$ cat src/rtl/voting_pkg.sv
// Shared types and helpers for the multi-button voting controller.
package voting_pkg;

    typedef enum logic [1:0] {
        IDLE         = 2'd0,
        LOCKOUT      = 2'd1,
        WAIT_RELEASE = 2'd2
    } arb_state_t;

    // Index/counter width that never collapses to zero bits.
    function automatic int vote_id_width(input int n);
        return (n <= 2) ? 1 : $clog2(n);
    endfunction

endpackage

$ cat src/rtl/button_channel.sv
// One button input: two-flop synchroniser, debounce filter and long-press hold counter.
module button_channel #(
    parameter int DEBOUNCE_CYCLES   = 500,
    parameter int LONG_PRESS_CYCLES = 11
) (
    input  logic clock,
    input  logic reset,
    input  logic button_raw,
    output logic debounced,
    output logic pressed_level,
    output logic qualify
);

    localparam int DBW = $clog2(DEBOUNCE_CYCLES + 1);
    localparam int HW  = $clog2(LONG_PRESS_CYCLES + 1);
    localparam logic [DBW-1:0] DB_TC     = DBW'(DEBOUNCE_CYCLES);
    localparam logic [HW-1:0]  HOLD_MAX  = HW'(LONG_PRESS_CYCLES);
    localparam logic [HW-1:0]  HOLD_QUAL = HW'(LONG_PRESS_CYCLES - 1);

    logic           sync_meta;
    logic           sync_q;
    logic [DBW-1:0] db_cnt;
    logic [HW-1:0]  hold_cnt;

    always_ff @(posedge clock or negedge reset) begin
        if (!reset) begin
            sync_meta     <= 1'b0;
            sync_q        <= 1'b0;
            db_cnt        <= '0;
            debounced     <= 1'b0;
            hold_cnt      <= '0;
            pressed_level <= 1'b0;
        end else begin
            sync_meta     <= button_raw;
            sync_q        <= sync_meta;
            pressed_level <= debounced;

            if (sync_q == debounced) begin
                db_cnt <= '0;
            end else if (db_cnt == DB_TC) begin
                debounced <= sync_q;
                db_cnt    <= '0;
            end else begin
                db_cnt <= db_cnt + DBW'(1);
            end

            // Saturating hold count so a held button qualifies only once.
            if (!debounced) begin
                hold_cnt <= '0;
            end else if (hold_cnt != HOLD_MAX) begin
                hold_cnt <= hold_cnt + HW'(1);
            end
        end
    end

    assign qualify = debounced && (hold_cnt == HOLD_QUAL);

endmodule

$ cat src/rtl/multi_button_control.sv
// Voting controller: per-button qualification plus single-vote arbitration with lockout.
//
// state        | meaning
// IDLE         | election open, waiting for a qualified press
// LOCKOUT      | dead time after an accepted vote
// WAIT_RELEASE | waiting until every debounced button is released
module multi_button_control
    import voting_pkg::*;
#(
    parameter int NUM_CHANNELS      = 4,
    parameter int DEBOUNCE_CYCLES   = 500,
    parameter int LONG_PRESS_CYCLES = 11,
    parameter int LOCKOUT_CYCLES    = 16
) (
    input  logic                                     clock,
    input  logic                                     reset,
    input  logic                                     enable,
    input  logic [NUM_CHANNELS-1:0]                  button_raw,
    output logic                                     vote_valid,
    output logic [vote_id_width(NUM_CHANNELS)-1:0]   vote_id,
    output logic [NUM_CHANNELS-1:0]                  pressed_level,
    output logic                                     conflict,
    output logic                                     busy
);

    localparam int IDW = vote_id_width(NUM_CHANNELS);
    localparam int LW  = vote_id_width(LOCKOUT_CYCLES);
    localparam logic [LW-1:0] LOCK_LOAD = LW'(LOCKOUT_CYCLES - 1);

    logic [NUM_CHANNELS-1:0] debounced;
    logic [NUM_CHANNELS-1:0] qualify;
    logic                    sole_qual;
    logic [IDW-1:0]          qual_id;
    arb_state_t              state;
    logic [LW-1:0]           lock_cnt;

    for (genvar ch = 0; ch < NUM_CHANNELS; ch++) begin : g_channel
        button_channel #(
            .DEBOUNCE_CYCLES  (DEBOUNCE_CYCLES),
            .LONG_PRESS_CYCLES(LONG_PRESS_CYCLES)
        ) u_channel (
            .clock        (clock),
            .reset        (reset),
            .button_raw   (button_raw[ch]),
            .debounced    (debounced[ch]),
            .pressed_level(pressed_level[ch]),
            .qualify      (qualify[ch])
        );
    end

    // A vote is clean only if the qualifying button is the sole one held down.
    always_comb begin
        qual_id = '0;
        for (int i = 0; i < NUM_CHANNELS; i++) begin
            if (qualify[i]) begin
                qual_id = IDW'(i);
            end
        end
        sole_qual = $onehot(qualify) && ((debounced & ~qualify) == '0);
    end

    always_ff @(posedge clock or negedge reset) begin
        if (!reset) begin
            state      <= IDLE;
            lock_cnt   <= '0;
            vote_valid <= 1'b0;
            vote_id    <= '0;
            conflict   <= 1'b0;
            busy       <= 1'b0;
        end else begin
            vote_valid <= 1'b0;
            conflict   <= 1'b0;
            case (state)
                IDLE: begin
                    if (enable && (qualify != '0)) begin
                        busy <= 1'b1;
                        if (sole_qual) begin
                            vote_valid <= 1'b1;
                            vote_id    <= qual_id;
                            lock_cnt   <= LOCK_LOAD;
                            state      <= LOCKOUT;
                        end else begin
                            conflict <= 1'b1;
                            state    <= WAIT_RELEASE;
                        end
                    end
                end
                LOCKOUT: begin
                    if (lock_cnt == '0) begin
                        state <= WAIT_RELEASE;
                    end else begin
                        lock_cnt <= lock_cnt - LW'(1);
                    end
                end
                WAIT_RELEASE: begin
                    if (debounced == '0) begin
                        state <= IDLE;
                        busy  <= 1'b0;
                    end
                end
                default: begin
                    state <= IDLE;
                    busy  <= 1'b0;
                end
            endcase
        end
    end

endmodule
$ cat config.mk
export PLATFORM = asap7
export DESIGN_NAME = multi_button_control
export DESIGN_NICKNAME = d
export VERILOG_FILES = /design/src/rtl/voting_pkg.sv /design/src/rtl/button_channel.sv /design/src/rtl/multi_button_control.sv
export SDC_FILE = /design/constraint.sdc
export NUM_CORES = 1
export LEC_CHECK = 0
export BUFFER_PORTS_ARGS = -buffer_cell BUFx2_ASAP7_75t_R
export CELL_PAD_IN_SITES_DETAIL_PLACEMENT = 1
export CELL_PAD_IN_SITES_GLOBAL_PLACEMENT = 1
export CORE_MARGIN = 0.75
export CORE_UTILIZATION = 35
export CORNER = TC
export CTS_BUF_LIST = BUFx8_ASAP7_75t_R
export DETAILED_ROUTE_END_ITERATION = 7
export PLACE_DENSITY = 0.58
export SLEW_MARGIN = 30
export SYNTH_ARGS = -nofsm -noshare
export SYNTH_HDL_FRONTEND = slang
export SYNTH_SLANG_ARGS = --single-unit
$ cat constraint.sdc
# times in ps, capacitances in fF
create_clock -name clock -period 831 [get_ports clock]
set_clock_uncertainty 15 [all_clocks]
set_input_delay 41.55 -clock clock [delete_from_list [all_inputs] [get_ports clock]]
set_output_delay 41.55 -clock clock [all_outputs]
set_load 1 [all_outputs]
; After elaboration in Yosys (flattened, before gate mapping)
; Index checks and enable logic that the tools add are counted.
[word_totals]
output_inout_bits = 9
input_bits = 7
ff_bits = 79
word_cells = 134
[op_classes]
addsub = 12
n_bitwise = 7
eq_ne = 28
n_mux = 37
n_reduce_logical = 20
[ops]
columns = cell, count
row1 = 9-bit two-way mux, 8
row2 = 4-bit two-way mux, 11
row3 = 9-bit by 1-bit adder with 9-bit output (second input constant), 4
row4 = 9-bit equality test (second input constant), 4
row5 = 2-bit inequality test (second input constant), 9
row6 = 4-bit by 1-bit adder with 4-bit output (second input constant), 4
row7 = 4-bit equality test (second input constant), 4
row8 = 4-bit inequality test (second input constant), 4
row9 = 4-bit zero test, 3
row10 = 2-bit two-way mux, 6
row11 = 1-bit two-way mux, 9
row12 = 3-bit AND reduction, 3
row13 = 4-bit case mux with 2 select lines, 1
row14 = 2-bit AND reduction, 4
row15 = 1-bit logical AND, 6
row16 = 2-bit case mux with 3 select lines, 1
row17 = 1-bit NOT, 5
row18 = 1-bit by 1-bit adder with 2-bit output, 2
row19 = 4-bit AND, 1
row20 = 1-bit equality test, 4
row21 = 4-bit NOT, 1
row22 = 4-bit AND reduction, 1
row23 = 4-bit nonzero test, 1
row24 = 4-bit by 1-bit subtractor with 4-bit output (second input constant), 1
row25 = 7 further kinds, 7

; Depth between registers and ports, before layout
; Gate-level depths: netlist of run 1.
[depth]
ltp_word = 9
mapped_depth = 7
ltp_nobuf = 6

; Modules after synthesis
; Synthesis of run 1 repeated with hierarchy kept, for this count alone.
[hier_totals]
cells_unflattened = 364
area_unflattened_um2 = 56.439
[by_module_without_submodules]
columns = module, seq_area_each_um2, n_inst, area_per_inst_um2, cells_each
row1 = button_channel, 6.444, 4, 11.460, 70
row2 = multi_button_control, 4.170, 1, 10.600, 84

; Worst setup path after synthesis of run 1
; OpenSTA, ideal clock, no wires.
[synth_path]
kind = register to register
start = reg g_channel[0].u_channel.db_cnt[0]
end = reg g_channel[0].u_channel.db_cnt[8]
synth_period_minus_slack_ps = 306.2
setup_slack_ps = 524.8
n_path_buf = 0
path_stages_with_launch = 7
required_ps = 797.3
t_arrival_ps = 272.5
cell_sequence = DFFASRHQNx1 -> OR3x1 -> OR2x2 -> OR3x1 -> OR3x1 -> XOR2x2 -> AND2x2
[synth_between]
elab_chain_cells = 3
word_cells_on_any_way = 4
cone_classes = add/sub (1) / eq/ne (1) / mux (2)
[synth_rtl]
columns = item, line_no
row1 = start: declaration, button_channel.sv:22  ; logic [DBW-1:0] db_cnt;
row2 = start signal: assignment, button_channel.sv:44  ; db_cnt <= db_cnt + DBW'(1);
row3 = 9-bit by 1-bit adder with 9-bit output or 9-bit equality test (tied branches), "button_channel.sv:44, button_channel.sv:40"
row4 = 9-bit two-way mux *, button_channel.sv:40  ; end else if (db_cnt == DB_TC) begin
row5 = 9-bit two-way mux *, button_channel.sv:38  ; if (sync_q == debounced) begin
; Mark *: on every way between the ends. The rest lies on a longest branch, timed or not.
; A chain may end at the register's enable or synchronous reset.

; Final worst setup path of run 1
[layout_path]
start = reg g_channel[3].u_channel.debounced
end = reg lock_cnt[1]
[layout_between]
elab_chain_cells = 7
word_cells_on_any_way = 13
cone_classes = add/sub (2) / eq/ne (3) / bitwise (2) / reduce/logical (6)
[layout_rtl]
columns = item, line_no
row1 = start: declaration, button_channel.sv:9  ; output logic debounced,
row2 = start signal: assignment, button_channel.sv:41  ; debounced <= sync_q;
row3 = 1-bit logical AND, button_channel.sv:56  ; assign qualify = debounced && (hold_cnt == HOLD_QUAL);
row4 = 1-bit by 1-bit adder with 2-bit output (not written as such) or 4-bit NOT (tied branches), multi_button_control.sv:59  ; sole_qual = $onehot(qualify) && ((debounced & ~qualify) == '0);
row5 = 2-bit by 2-bit adder with 3-bit output (not written as such) or 4-bit AND (tied branches), multi_button_control.sv:59
row6 = 3-bit by 1-bit equality test with 1-bit output or 4-bit zero test (tied branches), multi_button_control.sv:59
row7 = 1-bit logical AND, multi_button_control.sv:59
row8 = 2-bit inequality test (no line), -
row9 = 4-bit AND reduction (no line) *, -
row10 = end signal: assignment, multi_button_control.sv:92  ; lock_cnt <= lock_cnt - LW'(1);
row11 = end: declaration, multi_button_control.sv:35  ; logic [LW-1:0] lock_cnt;
; Marked as above.

==> results of run 1 <==
-- routing by layer --
layer	share of wire [%]	GRT usage [%]
M3	49	11.30
M2	45	14.50
M5	2.6	2.677
M6	0	0
M4	3.1	1.524
M7	0	0
-- repair_timing --
action	in CTS	in global routing
hold endpoints to repair	29	0
hold buffers	9	0
setup buffers	0	0
setup endpoints to repair	0	0
-- report_power, final --
part	switching [W]	total, W	internal, W
sequential	0.00000230	0.0000703	0.0000680
combinational	0.00000715	0.0000117	0.00000453
clock	0.0000392	0.0000819	0.0000427
total	0.0000486	0.000164	0.000115
-- cell usage in the layout, fill, tap and decap left out, types with 2 or more instances in the layout --
cell type	synthesis	routed
NAND2x1	32	32
AND2x2	16	16
XOR2x2	12	12
OA21x2	21	21
OR2x2	9	9
OR5x1	4	4
AOI21x1	7	7
NOR2x1	10	10
BUFx2	4	24
AND5x1	2	2
XNOR2x2	2	2
OR4x2	2	2
AOI211x1	2	2
TIEHIx1	1	79
DFFASRHQNx1	79	79
OR4x1	6	6
AND4x1	4	4
OR3x1	23	23
OA211x2	4	4
AO21x1	7	7
OAI21x1	10	10
BUFx8	0	10
AND3x1	42	42
INVx1	42	44
AND4x2	2	2
INVx3	2	4
-- kinds of logic (layout without fill, tap and decap cells) --
kind of cell           count (synthesis)  after routing
AO/OA/AOI/OAI                         54             54
XOR/XNOR                              14             14
buffers and inverters                 51             86
flip-flops                            79             79
other                                  1             79
AND/OR/NAND/NOR                      155            155
-- flip-flops by register name, summed over array words and instances (netlist names) --
signal / cells
g_channel.u_channel.db_cnt: 36
g_channel.u_channel.hold_cnt: 16
g_channel.u_channel.debounced: 4
g_channel.u_channel.pressed_level: 4
g_channel.u_channel.sync_meta: 4
g_channel.u_channel.sync_q: 4
lock_cnt: 4
state: 2
vote_id: 2
busy: 1
conflict: 1
vote_valid: 1
-- cell type report --
| cell class | count | area share, % |
|---|---|---|
| Clock buffer | 10 | 2.703 |
| Clock inverter | 5 | 0.4956 |
| Inverter | 46 | 3.379 |
| Multi-Input combinational cell | 223 | 34.83 |
| Sequential cell | 79 | 46.27 |
| Tap cell | 92 | 4.145 |
| Tie cell | 79 | 5.339 |
| Timing Repair Buffer | 25 | 2.838 |
-- per-stage QoR --
stage | std cells | hold WS [ps]
6_report | 559 | 2.224
2_1_floorplan | 432 | 5.387
5_1_grt | 559 | 2.047
4_1_cts | 559 | 2.833
3_3_place_gp | 535 | 31.84
3_5_place_dp | 535 | 32.03
-- how the worst max path moves through the flow --
stage                                                 start                                         end
2_1_floorplan    g_channel[0].u_channel.db_cnt[0]$_DFF_PN0_  g_channel[0].u_channel.db_cnt[8]$_DFF_PN0_
3_3_place_gp   g_channel[3].u_channel.debounced$_DFFE_PN0P_                     lock_cnt[1]$_DFFE_PN0P_
3_5_place_dp   g_channel[3].u_channel.debounced$_DFFE_PN0P_                     lock_cnt[1]$_DFFE_PN0P_
4_1_cts        g_channel[3].u_channel.debounced$_DFFE_PN0P_                     lock_cnt[1]$_DFFE_PN0P_
5_1_grt        g_channel[3].u_channel.debounced$_DFFE_PN0P_                     lock_cnt[1]$_DFFE_PN0P_
6_report       g_channel[3].u_channel.debounced$_DFFE_PN0P_                     lock_cnt[1]$_DFFE_PN0P_
-- worst register-to-register path, delay by kind of cell (launching register included) --
kind	cells	stage delay [ps]
buf+inv	1	20
simple gates	2	91
flops	1	104
compound gates	3	92
==> flow_summary.json, run 1 <==
{
  "die_h_um": 14.07,
  "slowest_stage": "DFFASRHQNx1",
  "coreArea_um2": 155.6,
  "layout_min_cycle_time_ps": 340.1,
  "cp_slowest_stage_delay_ps": 104,
  "drc": 0,
  "root_buffer": "BUFx8",
  "final_util_pct": 41.59,
  "grt_use_total_pct": 6.074,
  "post-route-period-util_pct": 40.92,
  "ys_types": 34,
  "synth.top_cell.area_share_pct": 54.18,
  "routed-wl-m3_um": 432,
  "multi_input_area_um2": 22.54,
  "rr_endpoint": "lock_cnt[1]$_DFFE_PN0P_",
  "power.total_w": 0.0001639,
  "synth-compound-area-share_pct": 10.82,
  "yosysSeqAreaShare_pct": 54.18,
  "post-dp-hpwl_um": 618.5,
  "overflow": 0,
  "dr.first_iter.drc_count": 99,
  "crit_arrival_ps": 360,
  "drt_first_pass_iters": 3,
  "synth-seq-cells": 79,
  "fp.dieW_um": 14.07,
  "wl_m4_um": 27,
  "drive_above_1_share_pct": 24.63,
  "final-seq-area_um2": 29.95,
  "crit_cells": 6,
  "syn-instance-count": 354,
  "cp_max_fo": 8,
  "first_global_vias": 3311,
  "rows": 46,
  "area_delta_synth_final_pct": 17.09,
  "numPortBuffers": 15,
  "drv_cap": 0,
  "grt_max_degree": 55,
  "boundaryPins": 16,
  "wl_per_cell_um": 1.583,
  "max_freq_mhz": 2940,
  "vias": 3399,
  "r2r-start": "g_channel[3].u_channel.debounced$_DFFE_PN0P_",
  "nets": 470,
  "synth_top_cell_by_area": "DFFASRHQNx1",
  "routed_wl_um": 885,
  "fp.dieArea_um2": 197.9,
  "cts_tree": "built",
  "dpl_cell_area_um2": 61.99,
  "synth.area.top_cells": "DFFASRHQNx1 (54%), AND3x1 (6.6%), NAND2x1 (5.1%)",
  "synth_top_cells_by_count": "DFFASRHQNx1 (79), AND3x1 (42), INVx1 (42), NAND2x1 (32), OR3x1 (23)",
  "crit_top_cell": "AOI211x1",
  "ff2ff_path_depth": 6,
  "synthesis.area_um2": 55.27,
  "r2r_setup_slack_ps": 491,
  "m2_length_um": 400,
  "slew_headroom_pct": 50.11,
  "powerDensity_nw_per_um2": 2532,
  "setup_viol": 0,
  "clk_pin_slew_ps": 16,
  "outcome": "completed",
  "hold_path.class": "in -> async",
  "rsz0062_at_grt": "no",
  "place_ws_ps": 492.2,
  "avgSynthCellArea_um2": 0.1561,
  "cts.path.max_buffers": 2,
  "ys.flop_type": "DFFASRHQNx1",
  "clock_sinks": 79,
  "via_per_inst": 6.081,
  "drv_slew": 0,
  "irDropWorstVdd_uv": 687.6,
  "fin_ws_ps": 490.9,
  "critical_path_class": "reg -> reg",
  "crit_chain": "INVx8 > AND5x2 > AND4x2 > AOI211x1 > AOI211x1 > OA211x2",
  "gp_congestion": 0.5280,
  "p_leak_nw": 44.37,
  "yosysWarnings": 1,
  "synth.most_common_cell": "DFFASRHQNx1",
  "numCtsBuffers": 9,
  "diodes": 0,
  "synth_comb_area_leader": "simple AND/OR/NAND/NOR gates",
  "cts_resized": 0,
  "synth-xor-area-share_pct": 4.062,
  "end_kind": "flop",
  "start_util_pct": 35.52,
  "clk_latency_ps": 54,
  "required_ps": 851,
  "synthAdderAreaFrac_pct": 0,
  "synthSimpleGateAreaFrac_pct": 25.90,
  "cp-start-kind": "flop",
  "finalSetupTns_ps": 0,
  "grt_pass1_wl_um": 1542,
  "synth-async-reset-ratio_pct": 100.0,
  "design_area_um2": 64.72,
  "n_fill_cell": 945,
  "worst_slew_pin_slew_ps": 159.6,
  "path_buf_inv": 1,
  "critPathTopFamily": "flip-flops",
  "ant_nets": 0,
  "final_hold_viol_count": 0,
  "htreeDepth": 3
}
Power figures use the tool's default switching activity.
==> run 2: changes to the inputs <==
==> constraint.sdc (replaced) <==
# times in ps, capacitances in fF
create_clock -name clock -period 340 [get_ports clock]
set_clock_uncertainty 15 [all_clocks]
set_input_delay 17 -clock clock [delete_from_list [all_inputs] [get_ports clock]]
set_output_delay 17 -clock clock [all_outputs]
set_load 1 [all_outputs]
==> run 2 against run 1 <==
Compared with the run above:
- design area grew 2.9%
- register-to-register slack lost 460 ps
- first-iteration DRC count shrank 71%
- power grew 140%
- critical path depth is the same
- worst hold slack lost 2.2 ps
- die area is the same
- flip-flop and latch count is the same
- combinational power grew to 3.0 times the previous value
- count of clock-buffer cells in the layout shrank 1
- routed wire length grew 2.5%
==> flow_summary.json, run 2 (same netlist as run 1, synthesis figures left out) <==
{
  "cp_max_fo": 5,
  "grt_pass1_wl_um": 1565,
  "layout_min_cycle_time_ps": 313.2,
  "clock_sinks": 79,
  "max_freq_mhz": 3193,
  "critPathTopFamily": "compound AO/OA/AOI/OAI gates",
  "drt_first_pass_iters": 3,
  "top_register": "g_channel.u_channel.db_cnt",
  "clk_pin_slew_ps": 17,
  "die_h_um": 14.07,
  "cp-start-kind": "flop",
  "diodes": 0,
  "root_buffer": "BUFx8",
  "overflow": 0,
  "fin_ws_ps": 26.81,
  "reg_top3": "g_channel.u_channel.db_cnt x36, g_channel.u_channel.hold_cnt x16",
  "drc": 0,
  "drive_above_1_share_pct": 27.90,
  "via_per_inst": 6.053,
  "rows": 46,
  "dpl_cell_area_um2": 63.25,
  "layout_common_cells": "DFFASRHQNx1 (79), TIEHIx1 (79), INVx1 (46), AND3x1 (42), BUFx2 (34)",
  "coreArea_um2": 155.6,
  "instances_no_fill": 583,
  "path_buf_inv": 1,
  "worst_slew_pin_slew_ps": 108.4,
  "drv_cap": 0,
  "setup_viol": 0,
  "cts_resized": 0,
  "ant_nets": 0,
  "crit_chain": "INVx3 > OR5x1 > NAND2x1 > OAI21x1 > AOI211x1 > OA211x2",
  "area_delta_synth_final_pct": 20.52,
  "wl_per_cell_um": 1.556,
  "cp_slowest_stage_delay_ps": 78,
  "routed_wl_um": 907,
  "fp.dieArea_um2": 197.9,
  "start_util_pct": 35.52,
  "gp_congestion": 0.5479,
  "design_area_um2": 66.62,
  "required_ps": 361,
  "powerDensity_nw_per_um2": 5996,
  "post-route-period-util_pct": 92.11,
  "end_kind": "flop",
  "n_fill_cell": 961,
  "irDropWorstVdd_uv": 1667,
  "hold_path.class": "in -> async",
  "rsz0062_at_grt": "no",
  "drv_slew": 0,
  "place_inst": 548,
  "crit_arrival_ps": 334,
  "critical_path_class": "reg -> reg",
  "outcome": "completed",
  "fp.dieW_um": 14.07,
  "grt_use_total_pct": 6.188,
  "cts_tree": "built",
  "first_global_vias": 3463,
  "cts.path.max_buffers": 2,
  "nets": 493,
  "p_leak_nw": 47.34,
  "slew_headroom_pct": 66.13,
  "final-seq-area_um2": 29.95,
  "htreeDepth": 3,
  "numCtsBuffers": 9,
  "numPortBuffers": 15,
  "place_ws_ps": 26.88,
  "final_hold_viol_count": 0,
  "dr.first_iter.drc_count": 29,
  "grt_max_degree": 80,
  "post-dp-hpwl_um": 621.2,
  "boundaryPins": 16,
  "vias": 3529,
  "slowest_stage": "DFFASRHQNx1",
  "power.total_w": 0.0003994,
  "finalSetupTns_ps": 0,
  "largest_register_ffs": 36,
  "multi_input_area_um2": 22.54,
  "clk_latency_ps": 54
}
==> run 2: cell types whose count changed in the layout (fill, tap and decap cells not counted), sizes merged <==
cell,before,now
BUF,35,57
INV,51,53
==> run 2: power breakdown <==
group | switching [W] | internal [W] | leakage [nW]
Clock | 0.0000986 | 0.0000958 | 2.51
Combinational | 0.0000202 | 0.0000146 | 33.3
Sequential | 0.00000411 | 0.000166 | 11.6
==> run 2: timing repair <==
| item | CTS | global route |
|---|---|---|
| endpoints found under the setup margin | 0 | 0 |
| hold buffers | 19 | 0 |
| setup buffers | 0 | 0 |
| hold endpoints to repair | 85 | 0 |
==> run 2: cell type report <==
type	count	area share [%]
tap	92	4.027
sequential	79	44.96
tie	79	5.187
multi-input combinational	223	33.84
timing repair buffer	48	5.734
clock buffer	9	2.364
clock inverter	7	0.6128
inverter	46	3.283
==> run 2: path summary, 6_finish.rpt <==
| check | cells past startpoint | endpoint | start | slack, ps |
|---|---|---|---|---|
| min in group clock | 5 | state[1]$_DFFE_PN0P_ | enable | 9 |
| max in group asynchronous | 4 | g_channel[2].u_channel.db_cnt[3]$_DFF_PN0_ | reset | 269 |
| max | 6 | lock_cnt[1]$_DFFE_PN0P_ | g_channel[0].u_channel.hold_cnt[2]$_DFFE_PN0P_ | 27 |
| min reg2reg | 1 | g_channel[3].u_channel.sync_q$_DFF_PN0_ | g_channel[3].u_channel.sync_meta$_DFF_PN0_ | 32 |
| min | 4 | g_channel[1].u_channel.db_cnt[2]$_DFF_PN0_ | reset | 0.06 |
| max reg2reg | 6 | lock_cnt[1]$_DFFE_PN0P_ | g_channel[0].u_channel.hold_cnt[2]$_DFFE_PN0P_ | 27 |
==> run 2: tightest hold or removal path, cell delays in order <==
cell and delay (ps):
BUFx2 13, BUFx2 16, BUFx2 17, BUFx10 38
==> run 2: per-stage QoR <==
stage	util [%]	hold WS (ps)
4_1_cts	42.81	1.154
6_report	42.81	0.05603
5_1_grt	42.81	2.682
2_1_floorplan	-	-19.16
3_3_place_gp	40.65	7.477
3_5_place_dp	40.65	7.549
==> run 2: layer usage <==
layer | track usage, % | routed length, µm | vias up
M1 | - | - | 1376
M2 | 14.23 | 399 | 2058
M3 | 12.04 | 448 | 75
M4 | 1.687 | 38 | 20
M5 | 2.464 | 21 | 0
M6 | 0 | 0 | 0
M7 | 0 | 0 | -
==> run 3: changes to the inputs <==
--- a/config.mk
+++ b/config.mk
@@ -13,7 +13,7 @@
 export CORNER = TC
 export CTS_BUF_LIST = BUFx8_ASAP7_75t_R
 export DETAILED_ROUTE_END_ITERATION = 7
-export PLACE_DENSITY = 0.58
+export PLACE_DENSITY_LB_ADDON = 0.1
 export SLEW_MARGIN = 30
 export SYNTH_ARGS = -nofsm -noshare
 export SYNTH_HDL_FRONTEND = slang
==> run 3 against run 2 <==
Compared with the run above:
- power rose by 3.9%
- fmax down 0.36%
- register-to-register slack hardly changed
- combinational power is 3% higher
- clock power rose by 8%
- routed wire length is 1.8% lower
- flip-flop and latch count is the same
- worst setup slack worse by 1.1 ps
- die area unchanged
- via count shrank 0.17%
- largest cell class unchanged
==> flow_summary.json, run 3 (same netlist as run 1, synthesis figures left out) <==
{
  "slowest_stage": "DFFASRHQNx1",
  "ant_nets": 0,
  "grt_use_total_pct": 5.998,
  "p_leak_nw": 47.85,
  "power.share.clock_pct": 50.5,
  "post-route-period-util_pct": 92.45,
  "vias": 3523,
  "hold_path.class": "in -> async",
  "root_buffer": "BUFx8",
  "rows": 46,
  "path_buf_inv": 1,
  "dpl_cell_area_um2": 63.28,
  "cp-start-kind": "flop",
  "cts_resized": 0,
  "largest_register_ffs": 36,
  "clk_pin_slew_ps": 17,
  "die_h_um": 14.07,
  "drv_slew": 0,
  "intPower_w": 0.0002947,
  "powerDensity_nw_per_um2": 6198,
  "irDropWorstVdd_uv": 1960,
  "rsz0062_at_grt": "no",
  "fp.dieArea_um2": 197.9,
  "final_hold_viol_count": 0,
  "numCtsBuffers": 9,
  "numPortBuffers": 15,
  "grt_pass1_wl_um": 1524,
  "place_ws_ps": 26.29,
  "reg_top3": "g_channel.u_channel.db_cnt x36, g_channel.u_channel.hold_cnt x16",
  "first_global_vias": 3459,
  "drive_above_1_share_pct": 28.60,
  "required_ps": 362,
  "gp_congestion": 0.5133,
  "layout_min_cycle_time_ps": 314.3,
  "wl_per_cell_um": 1.523,
  "fp.dieW_um": 14.07,
  "nets": 495,
  "via_per_inst": 6.022,
  "overflow": 0,
  "diodes": 0,
  "grt_max_degree": 56,
  "p_sw_share_pct": 28.97,
  "design_area_um2": 66.95,
  "post-dp-hpwl_um": 632.5,
  "routed_wl_um": 891,
  "area_delta_synth_final_pct": 21.13,
  "clock_sinks": 79,
  "p_seq_share_pct": 40.9,
  "htreeDepth": 3,
  "drv_cap": 0,
  "critPathTopFamily": "compound AO/OA/AOI/OAI gates",
  "worst_slew_pin_slew_ps": 110.4,
  "cts_tree": "built",
  "finalSetupTns_ps": 0,
  "hold_ws_ps": 2.388,
  "cts.path.max_buffers": 2,
  "drc": 0,
  "top_register": "g_channel.u_channel.db_cnt",
  "crit_arrival_ps": 336,
  "setup_viol": 0,
  "dr.first_iter.drc_count": 99,
  "netSwitchingPower_w": 0.0001202,
  "cp_max_fo": 5,
  "critical_path_class": "reg -> reg",
  "coreArea_um2": 155.6,
  "fin_ws_ps": 25.66,
  "layout_common_cells": "DFFASRHQNx1 (79), TIEHIx1 (79), INVx1 (44), AND3x1 (42), BUFx2 (35)",
  "clk_latency_ps": 54,
  "start_util_pct": 35.52,
  "pwr-share-comb_pct": 8.6,
  "max_freq_mhz": 3181,
  "final_util_pct": 43.03,
  "cp_slowest_stage_delay_ps": 78,
  "drt_first_pass_iters": 2,
  "crit_chain": "INVx3 > OR5x1 > NAND2x1 > OAI21x1 > AOI211x1 > OA211x2",
  "slew_headroom_pct": 65.51,
  "outcome": "completed",
  "boundaryPins": 16,
  "end_kind": "flop"
}
==> run 3: cell types whose count changed in the layout (fill, tap and decap cells not counted) <==
cell    change
INVx1       -2
BUFx2       +1
INVx3       +1
BUFx6f      +1
BUFx8       +2
INVx5       -1
BUFx10      -1
BUFx3       +1
==> run 3: path summary, 6_finish.rpt <==
path                                                           startpoint  slack, ps  cells after the start                                              to
max reg2reg                g_channel[0].u_channel.hold_cnt[2]$_DFFE_PN0P_         26                      6                         lock_cnt[1]$_DFFE_PN0P_
min in group clock                                                 enable         11                      5                            state[1]$_DFFE_PN0P_
min                                                                 reset          2                      4  g_channel[3].u_channel.hold_cnt[3]$_DFFE_PN0P_
max in group asynchronous                                           reset        265                      4      g_channel[2].u_channel.db_cnt[8]$_DFF_PN0_
min reg2reg                    g_channel[1].u_channel.sync_meta$_DFF_PN0_         32                      1         g_channel[1].u_channel.sync_q$_DFF_PN0_
max                        g_channel[0].u_channel.hold_cnt[2]$_DFFE_PN0P_         26                      6                         lock_cnt[1]$_DFFE_PN0P_
==> run 3: area by class of cell <==
| type | instances | area [µm²] |
|---|---|---|
| sequential | 79 | 29.95 |
| tap | 92 | 2.683 |
| fill | 971 | 88.65 |
| inverter | 46 | 2.187 |
| clock inverter | 5 | 0.2916 |
| tie | 79 | 3.455 |
| multi-input combinational | 223 | 22.54 |
| clock buffer | 11 | 1.925 |
| timing repair buffer | 50 | 3.922 |
==> run 3: repair_timing <==
item                      CTS  global route
hold endpoints to repair   30             0
hold buffers               20             0
setup buffers               0             0
==> run 3: power by group through the flow <==
stage | Sequential, W | Clock (W) | Combinational [W]
after detailed placement | 0.000174 | 0 | 0.0000320
after global placement | 0.000174 | 0 | 0.0000319
after floorplan | 0.000175 | 0 | 0.0000191
after global routing | 0.000170 | 0.000224 | 0.0000383
after CTS | 0.000170 | 0.000215 | 0.0000358
final | 0.000170 | 0.000209 | 0.0000357
==> run 3: stage by stage <==
| stage | cells | power [W] |
|---|---|---|
| after floorplan | 432 | 0.0001943 |
| after global placement | 549 | 0.0002058 |
| after detailed placement | 549 | 0.0002059 |
| after CTS | 585 | 0.0004210 |
| after global routing | 585 | 0.0004319 |
| final | 585 | 0.0004150 |
==> run 3: layer usage <==
layer	wire length, µm	GRT usage, %
M7	0	0
M6	0	0
M5	23	2.571
M4	33	1.585
M3	442	11.74
M2	392	13.60
==> run 3: worst register-to-register path: cells and delay by family, from the launching register on <==
kind / cells / stage delay (ps)
buffers and inverters: 1 / 18
AOI/OAI and AO/OA: 3 / 98
DFF: 1 / 78
and+or+nand+nor: 2 / 90
